## config.mk

```make
export PLATFORM = asap7
export DESIGN_NAME = note_envelope_driver_flat
export DESIGN_NICKNAME = d
export VERILOG_FILES = /design/src/rtl/note_envelope_driver_pkg.sv /design/src/rtl/note_envelope_driver_if.sv /design/src/rtl/note_envelope_driver_beat_down_counter.sv /design/src/rtl/note_envelope_driver.sv /design/src/flat_wrapper.sv
export SDC_FILE = /design/constraint.sdc
export NUM_CORES = 1
export LEC_CHECK = 0
export ABC_AREA = 1
export BUFFER_PORTS_ARGS = -buffer_cell BUFx2_ASAP7_75t_R
export CAP_MARGIN = 10
export CORE_MARGIN = 2
export CORE_UTILIZATION = 55
export CORNER = BC
export DETAILED_ROUTE_END_ITERATION = 12
export PLACE_DENSITY = 0.8
export SLEW_MARGIN = 30
export SYNTH_ARGS = -nofsm -noshare
export SYNTH_HDL_FRONTEND = slang
export SYNTH_HIERARCHICAL = 1
export SYNTH_MINIMUM_KEEP_SIZE = 0
export SYNTH_SLANG_ARGS = --single-unit
```

## constraint.sdc

```tcl
# times in ps, capacitances in fF
create_clock -name i_clk -period 340 [get_ports i_clk]
set_input_delay 68 -clock i_clk [delete_from_list [all_inputs] [get_ports i_clk]]
set_output_delay 68 -clock i_clk [all_outputs]
set_load 10 [all_outputs]
```

## src/rtl/note_envelope_driver_pkg.sv

```systemverilog
// Shared constants and FSM encoding for the note envelope driver.
package note_envelope_driver_pkg;
    localparam int NOTE_W        = 6;
    localparam int DUR_W         = 6;
    localparam int GAP_W         = 3;
    localparam int BEATS_PER_SEC = 48;

    typedef enum logic [1:0] {
        ST_IDLE = 2'd0,
        ST_PLAY = 2'd1,
        ST_GAP  = 2'd2
    } state_t;
endpackage

```

## src/rtl/note_envelope_driver_if.sv

```systemverilog
// Note handshake, timing strobes and synthesizer-facing outputs of the driver.
interface note_envelope_driver_if;
    import note_envelope_driver_pkg::*;

    logic              play;
    logic              beat;
    logic              sample_tick;
    // A note transfers on any cycle where note_valid & note_ready are both high;
    // note_ready never looks at note_valid, and an offer outside IDLE is ignored.
    logic              note_valid;
    logic [NOTE_W-1:0] note_in;
    logic [DUR_W-1:0]  duration_in;
    logic              note_ready;
    logic [NOTE_W-1:0] note_out;
    logic [DUR_W-1:0]  note_duration;
    logic              generate_next_sample;
    logic              done_with_note;
    logic              busy;

    modport master (
        output play, beat, sample_tick, note_valid, note_in, duration_in,
        input  note_ready, note_out, note_duration, generate_next_sample,
               done_with_note, busy
    );

    modport slave (
        input  play, beat, sample_tick, note_valid, note_in, duration_in,
        output note_ready, note_out, note_duration, generate_next_sample,
               done_with_note, busy
    );
endinterface

```

## src/rtl/note_envelope_driver_beat_down_counter.sv

```systemverilog
// Loadable down counter that stops at zero; load wins over decrement.
module beat_down_counter #(
    parameter int W = 6
) (
    input  logic         i_clk,
    input  logic         i_reset,
    input  logic         i_load,
    input  logic [W-1:0] i_load_val,
    input  logic         i_dec,
    output logic [W-1:0] o_count,
    output logic         o_zero,
    output logic         o_one
);
    logic [W-1:0] r_count;

    always_ff @(posedge i_clk) begin
        if (i_reset) begin
            r_count <= '0;
        end else if (i_load) begin
            r_count <= i_load_val;
        end else if (i_dec && (r_count != '0)) begin
            r_count <= r_count - 1'b1;
        end
    end

    assign o_count = r_count;
    assign o_zero  = (r_count == '0);
    assign o_one   = (r_count == W'(1));
endmodule

```

## src/rtl/note_envelope_driver.sv

```systemverilog
// Holds one note for its beat count, then an optional silent gap, gating codec
// sample requests while a note or gap is active.
module note_envelope_driver
    import note_envelope_driver_pkg::*;
#(
    parameter int GAP_BEATS = 1
) (
    input  logic                    i_clk,
    input  logic                    i_reset,
    note_envelope_driver_if.slave   bus,
    output state_t                  o_state
);
    localparam logic [GAP_W-1:0] GAP_LOAD = GAP_W'(GAP_BEATS);
    localparam bit               HAS_GAP  = (GAP_BEATS > 0);

    state_t             r_state;
    state_t             w_next;
    logic [NOTE_W-1:0]  r_note;
    logic [DUR_W-1:0]   r_dur;
    logic               r_done;

    logic               w_accept;
    logic               w_note_end;
    logic               w_gap_end;
    logic               w_note_zero, w_note_one;
    logic               w_gap_zero, w_gap_one;
    logic [DUR_W-1:0]   w_note_count;
    logic [GAP_W-1:0]   w_gap_count;

    assign w_accept   = (r_state == ST_IDLE) && bus.play && bus.note_valid;
    // A zero-length note ends on its first PLAY cycle without waiting for a beat.
    assign w_note_end = (r_state == ST_PLAY) && bus.play &&
                        (w_note_zero || (bus.beat && w_note_one));
    assign w_gap_end  = (r_state == ST_GAP) && bus.play &&
                        (w_gap_zero || (bus.beat && w_gap_one));

    beat_down_counter #(.W(DUR_W)) u_note_cnt (
        .i_clk      (i_clk),
        .i_reset    (i_reset),
        .i_load     (w_accept),
        .i_load_val (bus.duration_in),
        .i_dec      ((r_state == ST_PLAY) && bus.play && bus.beat),
        .o_count    (w_note_count),
        .o_zero     (w_note_zero),
        .o_one      (w_note_one)
    );

    beat_down_counter #(.W(GAP_W)) u_gap_cnt (
        .i_clk      (i_clk),
        .i_reset    (i_reset),
        .i_load     (w_note_end && HAS_GAP),
        .i_load_val (GAP_LOAD),
        .i_dec      ((r_state == ST_GAP) && bus.play && bus.beat),
        .o_count    (w_gap_count),
        .o_zero     (w_gap_zero),
        .o_one      (w_gap_one)
    );

    always_ff @(posedge i_clk) begin
        if (i_reset) begin
            r_state <= ST_IDLE;
            r_note  <= '0;
            r_dur   <= '0;
            r_done  <= 1'b0;
        end else begin
            r_state <= w_next;
            r_done  <= w_accept;
            if (w_accept) begin
                r_note <= bus.note_in;
                r_dur  <= bus.duration_in;
            end
        end
    end

    always_comb begin
        w_next = r_state;
        case (r_state)
            ST_IDLE: if (w_accept)   w_next = ST_PLAY;
            ST_PLAY: if (w_note_end) w_next = HAS_GAP ? ST_GAP : ST_IDLE;
            ST_GAP:  if (w_gap_end)  w_next = ST_IDLE;
            default:                 w_next = ST_IDLE;
        endcase
    end

    assign bus.note_ready           = (r_state == ST_IDLE) && bus.play;
    assign bus.note_out             = (r_state == ST_PLAY) ? r_note : '0;
    assign bus.note_duration        = r_dur;
    assign bus.generate_next_sample = bus.sample_tick && bus.play && (r_state != ST_IDLE);
    assign bus.done_with_note       = r_done;
    assign bus.busy                 = (r_state != ST_IDLE);
    assign o_state                  = r_state;
endmodule

```

## src/flat_wrapper.sv

```systemverilog
// flat-port wrapper written by rule: the top's interface ports become plain ports
module note_envelope_driver_flat import note_envelope_driver_pkg::*;
#(
    parameter int GAP_BEATS = 1
)
  (i_clk, i_reset, o_state, bus_play, bus_beat, bus_sample_tick, bus_note_valid, bus_note_in, bus_duration_in, bus_note_ready, bus_note_out, bus_note_duration, bus_generate_next_sample, bus_done_with_note, bus_busy);
  note_envelope_driver_if bus_i ();
  input  logic i_clk;
  input  logic i_reset;
  output state_t o_state;
  input wire logic [$bits(bus_i.play)-1:0] bus_play;
  input wire logic [$bits(bus_i.beat)-1:0] bus_beat;
  input wire logic [$bits(bus_i.sample_tick)-1:0] bus_sample_tick;
  input wire logic [$bits(bus_i.note_valid)-1:0] bus_note_valid;
  input wire logic [$bits(bus_i.note_in)-1:0] bus_note_in;
  input wire logic [$bits(bus_i.duration_in)-1:0] bus_duration_in;
  output wire logic [$bits(bus_i.note_ready)-1:0] bus_note_ready;
  output wire logic [$bits(bus_i.note_out)-1:0] bus_note_out;
  output wire logic [$bits(bus_i.note_duration)-1:0] bus_note_duration;
  output wire logic [$bits(bus_i.generate_next_sample)-1:0] bus_generate_next_sample;
  output wire logic [$bits(bus_i.done_with_note)-1:0] bus_done_with_note;
  output wire logic [$bits(bus_i.busy)-1:0] bus_busy;
  assign bus_i.play = bus_play;
  assign bus_i.beat = bus_beat;
  assign bus_i.sample_tick = bus_sample_tick;
  assign bus_i.note_valid = bus_note_valid;
  assign bus_i.note_in = bus_note_in;
  assign bus_i.duration_in = bus_duration_in;
  assign bus_note_ready = bus_i.note_ready;
  assign bus_note_out = bus_i.note_out;
  assign bus_note_duration = bus_i.note_duration;
  assign bus_generate_next_sample = bus_i.generate_next_sample;
  assign bus_done_with_note = bus_i.done_with_note;
  assign bus_busy = bus_i.busy;
  note_envelope_driver #(.GAP_BEATS(GAP_BEATS)) u_core (.i_clk(i_clk), .i_reset(i_reset), .bus(bus_i), .o_state(o_state));
endmodule
```

After elaboration in Yosys (flattened, before gate mapping)
Index checks and enable logic that the tools add are counted.
Widths: inputs -> output; s select.
{ "word_totals": {"ff_bits": 24, "elab_cells": 51, "out_inout_bits": 18} }
{ "op_classes": {"add_sub_neg": 2, "n_eq_ne": 7, "muxes": 9, "reduce_logical": 26} }
{ "ops": {"columns": ["operator", "count"], "rows": [
  ["$mux 6", 3],
  ["$logic_and 1x1->1", 14],
  ["$eq 6x1->1 const B", 1],
  ["$logic_not 6->1", 1],
  ["$mux 2", 3],
  ["$pmux 2 s3", 1],
  ["$reduce_bool 2->1", 3],
  ["$reduce_bool 6->1", 1],
  ["$sub 6x1->6 const B", 1],
  ["$ne 2x1->1 const B", 2],
  ["$eq 3x1->1 const B", 1],
  ["$logic_not 3->1", 1],
  ["$reduce_and 3->1", 1],
  ["$reduce_bool 3->1", 1],
  ["$sub 3x1->3 const B", 1],
  ["$eq 2x1->1 const B", 1],
  ["$eq 2x2->1 const B", 1],
  ["$logic_not 2->1", 1],
  ["$logic_or 1x1->1", 2],
  ["$mux 1", 2],
  ["$ne 2x2->1 const B", 1],
  ["$reduce_or 2->1", 1]
]} }

Depth between registers and ports, before layout
Gate-level depths: netlist of run 1.
{ "logic_depth": {"ltp_word": 6, "ltp_mapped": 11, "ltp_nobuf": 11} }

By module
Netlist of run 1, hierarchy kept.
{ "modules_own_cells": {"columns": ["module", "seq_area_each_um2", "cells_per_inst", "area_per_inst_um2", "n_inst"], "rows": [
  ["note_envelope_driver", 4.374, 109, 13.764, 1],
  ["beat_down_counter (u_core.u_note_cnt)", 1.750, 68, 7.654, 1],
  ["beat_down_counter (u_core.u_gap_cnt)", 0.875, 31, 3.835, 1]
]} }

Least setup slack after synthesis of run 1
Ideal clock, no wire load.
{ "synth_timing": {"kind": "register -> register", "startpoint": "register u_core.r_state[0], in the netlist u_core/o_state[0]", "endpoint": "register u_core.u_note_cnt.r_count[3], in the netlist u_core/u_note_cnt/o_count[3]", "period_less_slack_ps": 228.0, "required_time_ps": 324.6, "setup_ps": 15.4, "setup_slack_ps": 112.0, "path_stages_with_launch": 12, "n_path_buf": 2, "arrival_time_ps": 212.6, "cell_sequence": "DFFHQNx1 BUFx6f NAND2x2 NOR2x2 NAND2x1 INVx1 BUFx3 INVx1 OAI21x1 NAND2x1 NOR2x1 NOR2x1"} }
{ "synth_lines": {"columns": ["item", "line", "rtl"], "rows": [
  ["start, declared", "note_envelope_driver.sv:16", "state_t r_state;"],
  ["start signal, assigned", "note_envelope_driver.sv:66", "r_state <= w_next;"],
  ["$logic_not 2->1 (*)", "note_envelope_driver.sv:30", "assign w_accept = (r_state == ST_IDLE) && bus.play && bus.note_valid;"],
  ["$logic_and 1x1->1 (*) (2 in series)", "note_envelope_driver.sv:30", null],
  ["named net u_core.w_accept", "note_envelope_driver.sv:22", "logic w_accept;"],
  ["$mux 6 or $reduce_bool 2->1 (tied branches)", null, null],
  ["end signal, assigned", "note_envelope_driver_beat_down_counter.sv:20", "r_count <= i_load_val;"],
  ["end signal, assigned", "note_envelope_driver_beat_down_counter.sv:22", "r_count <= r_count - 1'b1;"],
  ["end, declared", "note_envelope_driver_beat_down_counter.sv:14", "logic [W-1:0] r_count;"]
]} }
The timed path passes the listed nets; every way through them passes the cells marked *.
A chain may end at the register's enable or synchronous reset.

Worst setup path after layout of run 1
{ "layout_timing": {"startpoint": "register u_core.r_state[1], in the netlist u_core/o_state[1]", "endpoint": "output bus_note_ready"} }
{ "layout_via": {"elab_chain_cells": 2} }
{ "layout_rtl": {"columns": ["item", "line", "rtl"], "rows": [
  ["$logic_not 2->1", "note_envelope_driver.sv:85", "assign bus.note_ready = (r_state == ST_IDLE) && bus.play;"],
  ["$logic_and 1x1->1", "note_envelope_driver.sv:85", null],
  ["end, declared", "flat_wrapper.sv:17", "output wire logic [$bits(bus_i.note_ready)-1:0] bus_note_ready;"]
]} }
No other way between the ends.

==> summary.txt, run 1 <==
Critical path
  – Max FO, Critical Path: 13
  – CP Cell Sequence: NAND2x2 -> NOR2x2 -> BUFx3 -> BUFx2
  – Crit path DAT: 206 ps
  – Kind of critical path: reg -> out
  – Largest stage delay, worst path: 67 ps
  – CP Launch Type: flop
  – Worst path slowest cell: DFFHQNx1
  – CP required: 272 ps
  – Crit. End Element: primary output

Layout
  – Filler cell count in the final layout: 257
  – Area delta synth->final: 12.35%
  – Fraction of layout cells with a size suffix above 1: 28.57%
  – Finished Core Util: 65.39%
  – Fin nets: 257
  – Antenna Cells: 0

Clock network
  – Setup Buffers After CTS: 0
  – Latest clock arrival within the worst-skew pair: 37 ps
  – CTS root buffer: BUFx2
  – CTS Sinks: 24
  – Post-CTS sizing: 0
  – CTS H-tree lvls: 1
  – Total CTS buffers: 3
  – Clk pin slew, worst setup/hold paths: 31 ps
  – CTS tree: built
  – CTS hold repair buffers: 0
  – Longest Clk Path Bufs: 2

Synth
  – Flops & latches, synth: 24
  – Top-area cell type share of the netlist area: 27.71%
  – Synth Warn #: 35
  – Synth cell types: 25
  – Syn Inst Count: 208
  – Sequential area share after synthesis: 27.71%
  – Synth area leaders: DFFHQNx1, AOI21x1, OAI21x1, NAND3x1, NAND2x1
  – Synth Flop Type: DFFHQNx1
  – Area leader, netlist: DFFHQNx1
  – Async S/R FF share, synth: 0%
  – Most instantiated cells after synthesis: AOI21x1, INVx1, DFFHQNx1
  – Synthesized area: 25.25 µm²
  – Synth Area per Inst: 0.1214 µm²

Timing
  – Slew HR: 65.08%
  – Final setup violation count: 0
  – Least-Margin Pin Slew: 111.8 ps
  – Final period util: 80.55%
  – Slew Viols, Final: 0
  – Clock period minus worst slack: 273.9 ps
  – Count of final hold-check violations: 0
  – RSZ-0062 raised after global routing: no
  – Hold WS: 44.70 ps
  – Final WS setup: 66.13 ps
  – FMAX: 3651 MHz
  – Worst Skew: 2.782 ps
  – Setup TNS: 0 ps

Drt
  – DR iter-0 viols: 49
  – Antenna Nets Post-Route: 0
  – Routed length per instance: 1.483 µm
  – DRT Pass-1 Iters: 3
  – Remaining routing DRC violations: 0
  – Via Count: 1648
  – Vias/cell: 5.762
  – Final WL: 424 µm

Pwr
  – Pleak: 16.65 nW
  – Total design power: 0.2646 mW
  – Maximum VDD drop: 0.002172 V
  – Pwr Density: 9328 mW/mm²

Flow run
  – Max-cap violations: 0

Status
  – Status: completed

Global route
  – Largest net degree at the start of global routing: 21
  – Gr ovfl total: 0
  – Global-route wire length before repair: 718 µm
  – All-layer global routing usage: 4.802%
  – Vias in the first global route: 1572

Place
  – Placer Congestion: 0.5177
  – DP HPWL: 355.4 µm
  – I/O Buffers: 35
  – Pre-CTS setup slack: 79.88 ps

Floorplan
  – Die H: 10.78 µm
  – Row count: 24
  – I/O pins: 36
  – Die area: 116.1 µm²
  – Initial Util: 58.20%
  – Core ar.: 43.39 µm²
  – Die Width: 10.78 µm

Hold path
  – Worst Hold Class: reg -> reg
## report_power, final
part	leakage (nW)	total (mW)	internal [mW]	switching (mW)
combinational	12.5	0.0943	0.0296	0.0647
clock	0.179	0.0484	0.0139	0.0345
sequential	3.92	0.122	0.115	0.00726
## sequential cells by signal, summed over array words and instances, names as in the netlist
signal and count:
u_core/o_state 2, u_core/r_note 6, u_core/bus.note_duration 6, u_core/u_gap_cnt/o_count 3, u_core/u_note_cnt/o_count 6, u_core/bus.done_with_note 1
## per-layer routing
| layer | wire length [µm] | vias up | track usage (%) |
|---|---|---|---|
| M5 | 18 | 0 | 1.795 |
| M1 | - | 712 | - |
| M3 | 185 | 69 | 8.718 |
| M4 | 35 | 20 | 1.922 |
| M7 | 0 | - | 0 |
| M2 | 185 | 847 | 10.97 |
| M6 | 0 | 0 | 0 |
## critical path, delay by kind of cell, from the launching register on
| kind | cells | cell delay, ps |
|---|---|---|
| flip-flops | 1 | 67 |
| AND/OR/NAND/NOR | 2 | 34 |
| buffers and inverters | 2 | 62 |
## logic make-up (layout without fill, tap and decap cells)
family / count (synthesis) / count (layout) / synth area share [%]
DFF: 24 / 24 / 27.71
xor gates and xnor gates: 1 / 1 / 0.6928
buffers and inverters: 51 / 80 / 12.36
other: 2 / 3 / 0.3464
and+or+nand+nor: 71 / 71 / 31.93
AOI/OAI and AO/OA: 59 / 59 / 26.96
## cell usage in the layout (no fill, tap or decap), drive strengths merged, types with 2 or more instances in the layout
master / n
TIELO: 2
OA21: 3
OAI21: 23
AOI21: 32
DFFHQN: 24
NAND3: 16
INV: 41
BUF: 39
AND3: 10
NAND2: 22
NOR2: 13
AND2: 7
## final timing paths
check | from | slack (ps) | cells after the start | endpoint
max | u_core/o_state[1] | 66 | 4 | bus_note_ready
min | u_core/r_note[2] | 45 | 3 | u_core/r_note[2]
max reg2reg | u_core/o_state[1] | 101 | 9 | u_core/u_note_cnt/o_count[3]
min reg2reg | u_core/r_note[2] | 45 | 3 | u_core/r_note[2]
## final cells by class
cell class / count / area, µm² / share of cell area, %
repair buffers: 36 / 2.639 / 9.301
well taps: 48 / 1.400 / 4.933
tie cells: 3 / 0.1312 / 0.4625
clock inverters: 1 / 0.07290 / 0.2569
multi-input cells: 131 / 15.05 / 53.03
clock buffers: 3 / 0.2187 / 0.7708
flip-flops and latches: 24 / 6.998 / 24.67
inverters: 40 / 1.866 / 6.578
## through the flow
| stage | std cells | cell area, µm² |
|---|---|---|
| final | 286 | 28.37 |
| after CTS | 286 | 28.37 |
| after floorplan | 209 | 25.30 |
| after global routing | 286 | 28.37 |
| after detailed placement | 282 | 28.08 |
| after global placement | 282 | 28.08 |
(Power assumes the default switching activity.)
==> run 2, diff against run 1 <==
clock period = 265 ps   (was 340 ps; I/O delays follow)
==> run 2 against run 1 <==
Compared with the run above: die area stayed put; total power grew 30%; routed wire length increased by 6.1%; clock skew rose by 0.34 ps; setup slack got worse by 56 ps; hold slack lost 15 ps; highest routed layer unchanged; sequential cell count unchanged; global-route usage rose by 0.14 points; clock power is 31% higher; sequential power rose by 28%; non-clock buffer count is 3 higher; final area grew 0.92%.
==> summary.txt, run 2 (synthesis results as in run 1) <==
Drt
  – WL M3: 211 µm
  – WL M2: 177 µm
  – M4 wire length: 43 µm
  – Final WL: 450 µm
  – Routed length per instance: 1.557 µm
  – Via Count: 1689
  – DRT Pass-1 Iters: 2
  – Remaining routing DRC violations: 0
  – Vias/cell: 5.844
  – Antenna Nets Post-Route: 0
  – DR iter-0 viols: 48

Timing
  – RSZ-0062 raised after global routing: no
  – Count of final hold-check violations: 0
  – Least-Margin Pin Slew: 106.9 ps
  – Slew Viols, Final: 0
  – Final setup violation count: 0
  – Clock period minus worst slack: 254.8 ps
  – Setup TNS: 0 ps
  – Final period util: 96.15%
  – Worst Skew: 3.120 ps
  – Slew HR: 66.60%
  – Hold WS: 29.53 ps
  – FMAX: 3925 MHz

Floorplan
  – Initial Util: 58.20%
  – Row count: 24
  – Die H: 10.78 µm
  – Core ar.: 43.39 µm²
  – Die Width: 10.78 µm
  – I/O pins: 36
  – Die area: 116.1 µm²

Clock network
  – CTS Sinks: 24
  – Latest clock arrival within the worst-skew pair: 37 ps
  – Clk pin slew, worst setup/hold paths: 32 ps
  – CTS H-tree lvls: 1
  – Post-CTS sizing: 0
  – CTS root buffer: BUFx2
  – Setup Buffers After CTS: 0
  – CTS tree: built
  – CTS hold repair buffers: 0
  – Total CTS buffers: 3
  – Longest Clk Path Bufs: 2

Place
  – Post-placement cell count: 285
  – I/O Buffers: 35
  – Placer Congestion: 0.5299
  – Placed Area: 28.34 µm²
  – DP HPWL: 375.2 µm

Critical path
  – Crit path DAT: 202 ps
  – CP required: 212 ps
  – Max FO, Critical Path: 13
  – CP Launch Type: flop
  – Worst path slowest cell: DFFHQNx1
  – Kind of critical path: reg -> out
  – Crit. End Element: primary output
  – CP Cell Sequence: NAND2x2 -> NOR2x2 -> BUFx3 -> BUFx2
  – Largest stage delay, worst path: 62 ps

Layout
  – Fraction of layout cells with a size suffix above 1: 29.46%
  – Commonest non-fill, non-tap cell in the layout: BUFx2
  – Most frequent cells in the layout: BUFx2, INVx1, AOI21x1
  – Filler cell count in the final layout: 261
  – Finished Core Util: 65.99%
  – Area delta synth->final: 13.39%
  – Fin cells: 289
  – Antenna Cells: 0
  – Fin nets: 260
  – Cell area after layout: 28.64 µm²

Global route
  – All-layer global routing usage: 4.944%
  – Vias in the first global route: 1618
  – Gr ovfl total: 0
  – Largest net degree at the start of global routing: 15
  – Global-route wire length before repair: 737 µm

Hold path
  – Worst Hold Class: in -> reg

Pwr
  – Maximum VDD drop: 0.002665 V
  – Pwr Density: 11970 mW/mm²
  – Pleak: 16.93 nW

Flow run
  – Max-cap violations: 0

Status
  – Status: completed
==> run 2: changes by cell type in the layout (fill, tap and decap cells not counted), sizes merged <==
cell  change
BUF       +3
==> run 2: layout make-up <==
cell class / instances / area [µm²] / area share, %
Inverter: 40 / 1.866 / 6.517
Timing Repair Buffer: 39 / 2.901 / 10.13
Clock inverter: 1 / 0.07290 / 0.2546
Sequential cell: 24 / 6.998 / 24.44
Tap cell: 48 / 1.400 / 4.888
Tie cell: 3 / 0.1312 / 0.4582
Multi-Input combinational cell: 131 / 15.05 / 52.55
Clock buffer: 3 / 0.2187 / 0.7637
==> run 2: final timing paths <==
check                                                 start                      endpoint  slack [ps]  cells past startpoint
worst max-delay path                      u_core/o_state[0]                bus_note_ready          10                      4
worst min-delay path                     bus_duration_in[0]  u_core/u_note_cnt/o_count[0]          30                      3
worst max register to register            u_core/o_state[0]  u_core/u_note_cnt/o_count[3]          31                      9
worst min register to register  u_core/bus.note_duration[5]   u_core/bus.note_duration[5]          45                      3
==> run 2: routing by layer <==
| metal | part of all wire, % | track usage (%) | vias to the layer above |
|---|---|---|---|
| M1 | - | - | 718 |
| M2 | 39 | 10.60 | 886 |
| M3 | 47 | 9.696 | 64 |
| M4 | 9.6 | 1.994 | 21 |
| M5 | 3.8 | 1.685 | 0 |
| M6 | 0 | 0 | 0 |
| M7 | 0 | 0 | - |
==> run 2: worst max-delay path, delay by kind of cell (launching register included) <==
family,cells,cell delay (ps)
AND/OR/NAND/NOR,2,34
flip-flops,1,62
buffers and inverters,2,62
==> run 2: report_power, final <==
part / internal (mW) / switching, mW
sequential: 0.147 / 0.00886
clock: 0.0178 / 0.0456
combinational: 0.0387 / 0.0845
total: 0.204 / 0.139
==> run 2: through the flow <==
step                setup slack, ps  power (mW)
finish                        10.21      0.3427
global route                  2.720      0.3540
CTS                           11.06      0.3441
detailed placement            23.01      0.2849
global placement              26.37      0.2839
floorplan                     36.98      0.2696
==> run 3, diff against run 2 <==
ABC_AREA = unset   (was 1)
CORE_UTILIZATION = 54   (was 55)
PLACE_DENSITY = 0.81   (was 0.8)
==> run 3 against run 2 <==
Compared with the run above: area after synthesis is 24% lower; clock skew down 0.37 ps; clock-buffer cell count up 1; total power is 3.7% lower; sequential power about the same; sequential cell count unchanged; first-iteration DRC count up 35%; highest routed layer unchanged; final cell count down 20%; critical endpoint is now bus_note_out[1]; critical path depth decreased by 1; routed wire length shrank 9.1%; clock power increased by 6.0%; combinational power down 15%.
==> summary.txt, run 3 <==
Status
  – Status: completed

Drt
  – Final WL: 409 µm
  – Vias/cell: 6.270
  – DRT Pass-1 Iters: 2
  – Remaining routing DRC violations: 0
  – Via Count: 1442
  – WL M3: 211 µm
  – WL M2: 128 µm
  – Antenna Nets Post-Route: 0
  – M4 wire length: 41 µm
  – Routed length per instance: 1.778 µm
  – DR iter-0 viols: 65

Critical path
  – CP Cell Sequence: INVx2 -> AND3x1 -> BUFx2
  – Critical Path Start: u_core/o_state[0]
  – Largest stage delay, worst path: 55 ps
  – Worst path slowest cell: DFFHQNx1
  – Bufs and invs on worst path: 2
  – Crit. End Element: primary output
  – CP required: 212 ps
  – Kind of critical path: reg -> out
  – Reg2reg start: u_core/o_state[0]
  – CP Launch Type: flop
  – Max FO, Critical Path: 10
  – Crit path DAT: 168 ps
  – Largest delay share family, worst path: flip-flops

Flow run
  – Max-cap violations: 0

Timing
  – Clock period minus worst slack: 221.2 ps
  – FMAX: 4520 MHz
  – Slew HR: 81.65%
  – Setup TNS: 0 ps
  – Least-Margin Pin Slew: 58.71 ps
  – Final period util: 83.48%
  – Slew Viols, Final: 0
  – Worst Skew: 2.751 ps
  – RSZ-0062 raised after global routing: no
  – Count of final hold-check violations: 0
  – Final setup violation count: 0

Global route
  – All-layer global routing usage: 5.162%
  – Vias in the first global route: 1459
  – Global-route wire length before repair: 669 µm
  – Largest net degree at the start of global routing: 25
  – Gr ovfl total: 0

Layout
  – Area delta synth->final: 18.61%
  – Fin cells: 230
  – Finished Core Util: 67.93%
  – Fraction of layout cells with a size suffix above 1: 45.74%
  – Most frequent cells in the layout: BUFx2, INVx1, DFFHQNx1
  – Commonest non-fill, non-tap cell in the layout: BUFx2
  – Cell area after layout: 22.67 µm²
  – Antenna Cells: 0
  – Fin nets: 207

Synth
  – Synthesized area: 19.11 µm²
  – Synth Area per Inst: 0.1249 µm²
  – Synth Warn #: 35
  – Syn Inst Count: 153

Hold path
  – Min-delay src: bus_duration_in[1]
  – Worst Hold Class: in -> reg

Pwr
  – Pleak: 14.03 nW
  – Total design power: 0.3299 mW
  – Maximum VDD drop: 0.008407 V
  – Pwr Density: 14550 mW/mm²

Floorplan
  – Initial Util: 57.27%
  – Core ar.: 33.37 µm²
  – Row count: 21
  – I/O pins: 36
  – Die area: 98.98 µm²
  – Die Width: 9.949 µm
  – Die H: 9.949 µm

Place
  – Post-placement cell count: 226
  – DP HPWL: 331 µm
  – I/O Buffers: 35
  – Placed Area: 22.34 µm²
  – Placer Congestion: 0.4918

Clock network
  – CTS root buffer: BUFx2
  – Longest Clk Path Bufs: 2
  – CTS H-tree lvls: 1
  – Setup Buffers After CTS: 0
  – Latest clock arrival within the worst-skew pair: 36 ps
  – CTS tree: built
  – Clk pin slew, worst setup/hold paths: 31 ps
  – Post-CTS sizing: 0
  – Total CTS buffers: 3
  – CTS hold repair buffers: 0
  – CTS Sinks: 24
## run 3: worst paths after layout
path | to | slack (ps) | cells after the start
hold reg to reg | u_core/r_note[3] | 53 | 2
setup / recovery | bus_note_out[1] | 44 | 3
hold / removal | u_core/u_note_cnt/o_count[1] | 33 | 3
setup reg to reg | u_core/u_note_cnt/o_count[4] | 47 | 7
## run 3: tightest hold or removal path: cells and delay by family
kind            cells  cell delay, ps
buf+inv             2              18
compound gates      1              12
## run 3: through the flow
step / setup slack [ps] / hold WS [ps]
5_1_grt: 37.31 / 32.02
3_3_place_gp: 38.31 / 50.21
6_report: 43.78 / 32.65
2_1_floorplan: 60.33 / 47.73
3_5_place_dp: 34.67 / 51.46
4_1_cts: 44.00 / 32.43
## run 3: report_power, final
part           internal [mW]  switching [mW]  total [mW]
Clock                 0.0246          0.0427      0.0673
Combinational         0.0464          0.0580       0.104
Sequential             0.150         0.00867       0.158
Total                  0.221           0.109       0.330
## run 3: area by class of cell
| cell class | count | area, µm² |
|---|---|---|
| fillers | 193 | 10.70 |
| clock buffers | 4 | 0.3353 |
| repair buffers | 36 | 2.639 |
| multi-input cells | 93 | 10.03 |
| flip-flops and latches | 24 | 6.998 |
| tie cells | 3 | 0.1312 |
| inverters | 28 | 1.312 |
| well taps | 42 | 1.225 |
## run 3: routing by layer
layer	up-vias	share of wire, %	track usage, %
M3	103	52	10.71
M2	725	31	9.591
M5	0	6.6	2.418
M7	-	0	0
M4	29	10	2.459
M1	585	-	-
M6	0	0	0
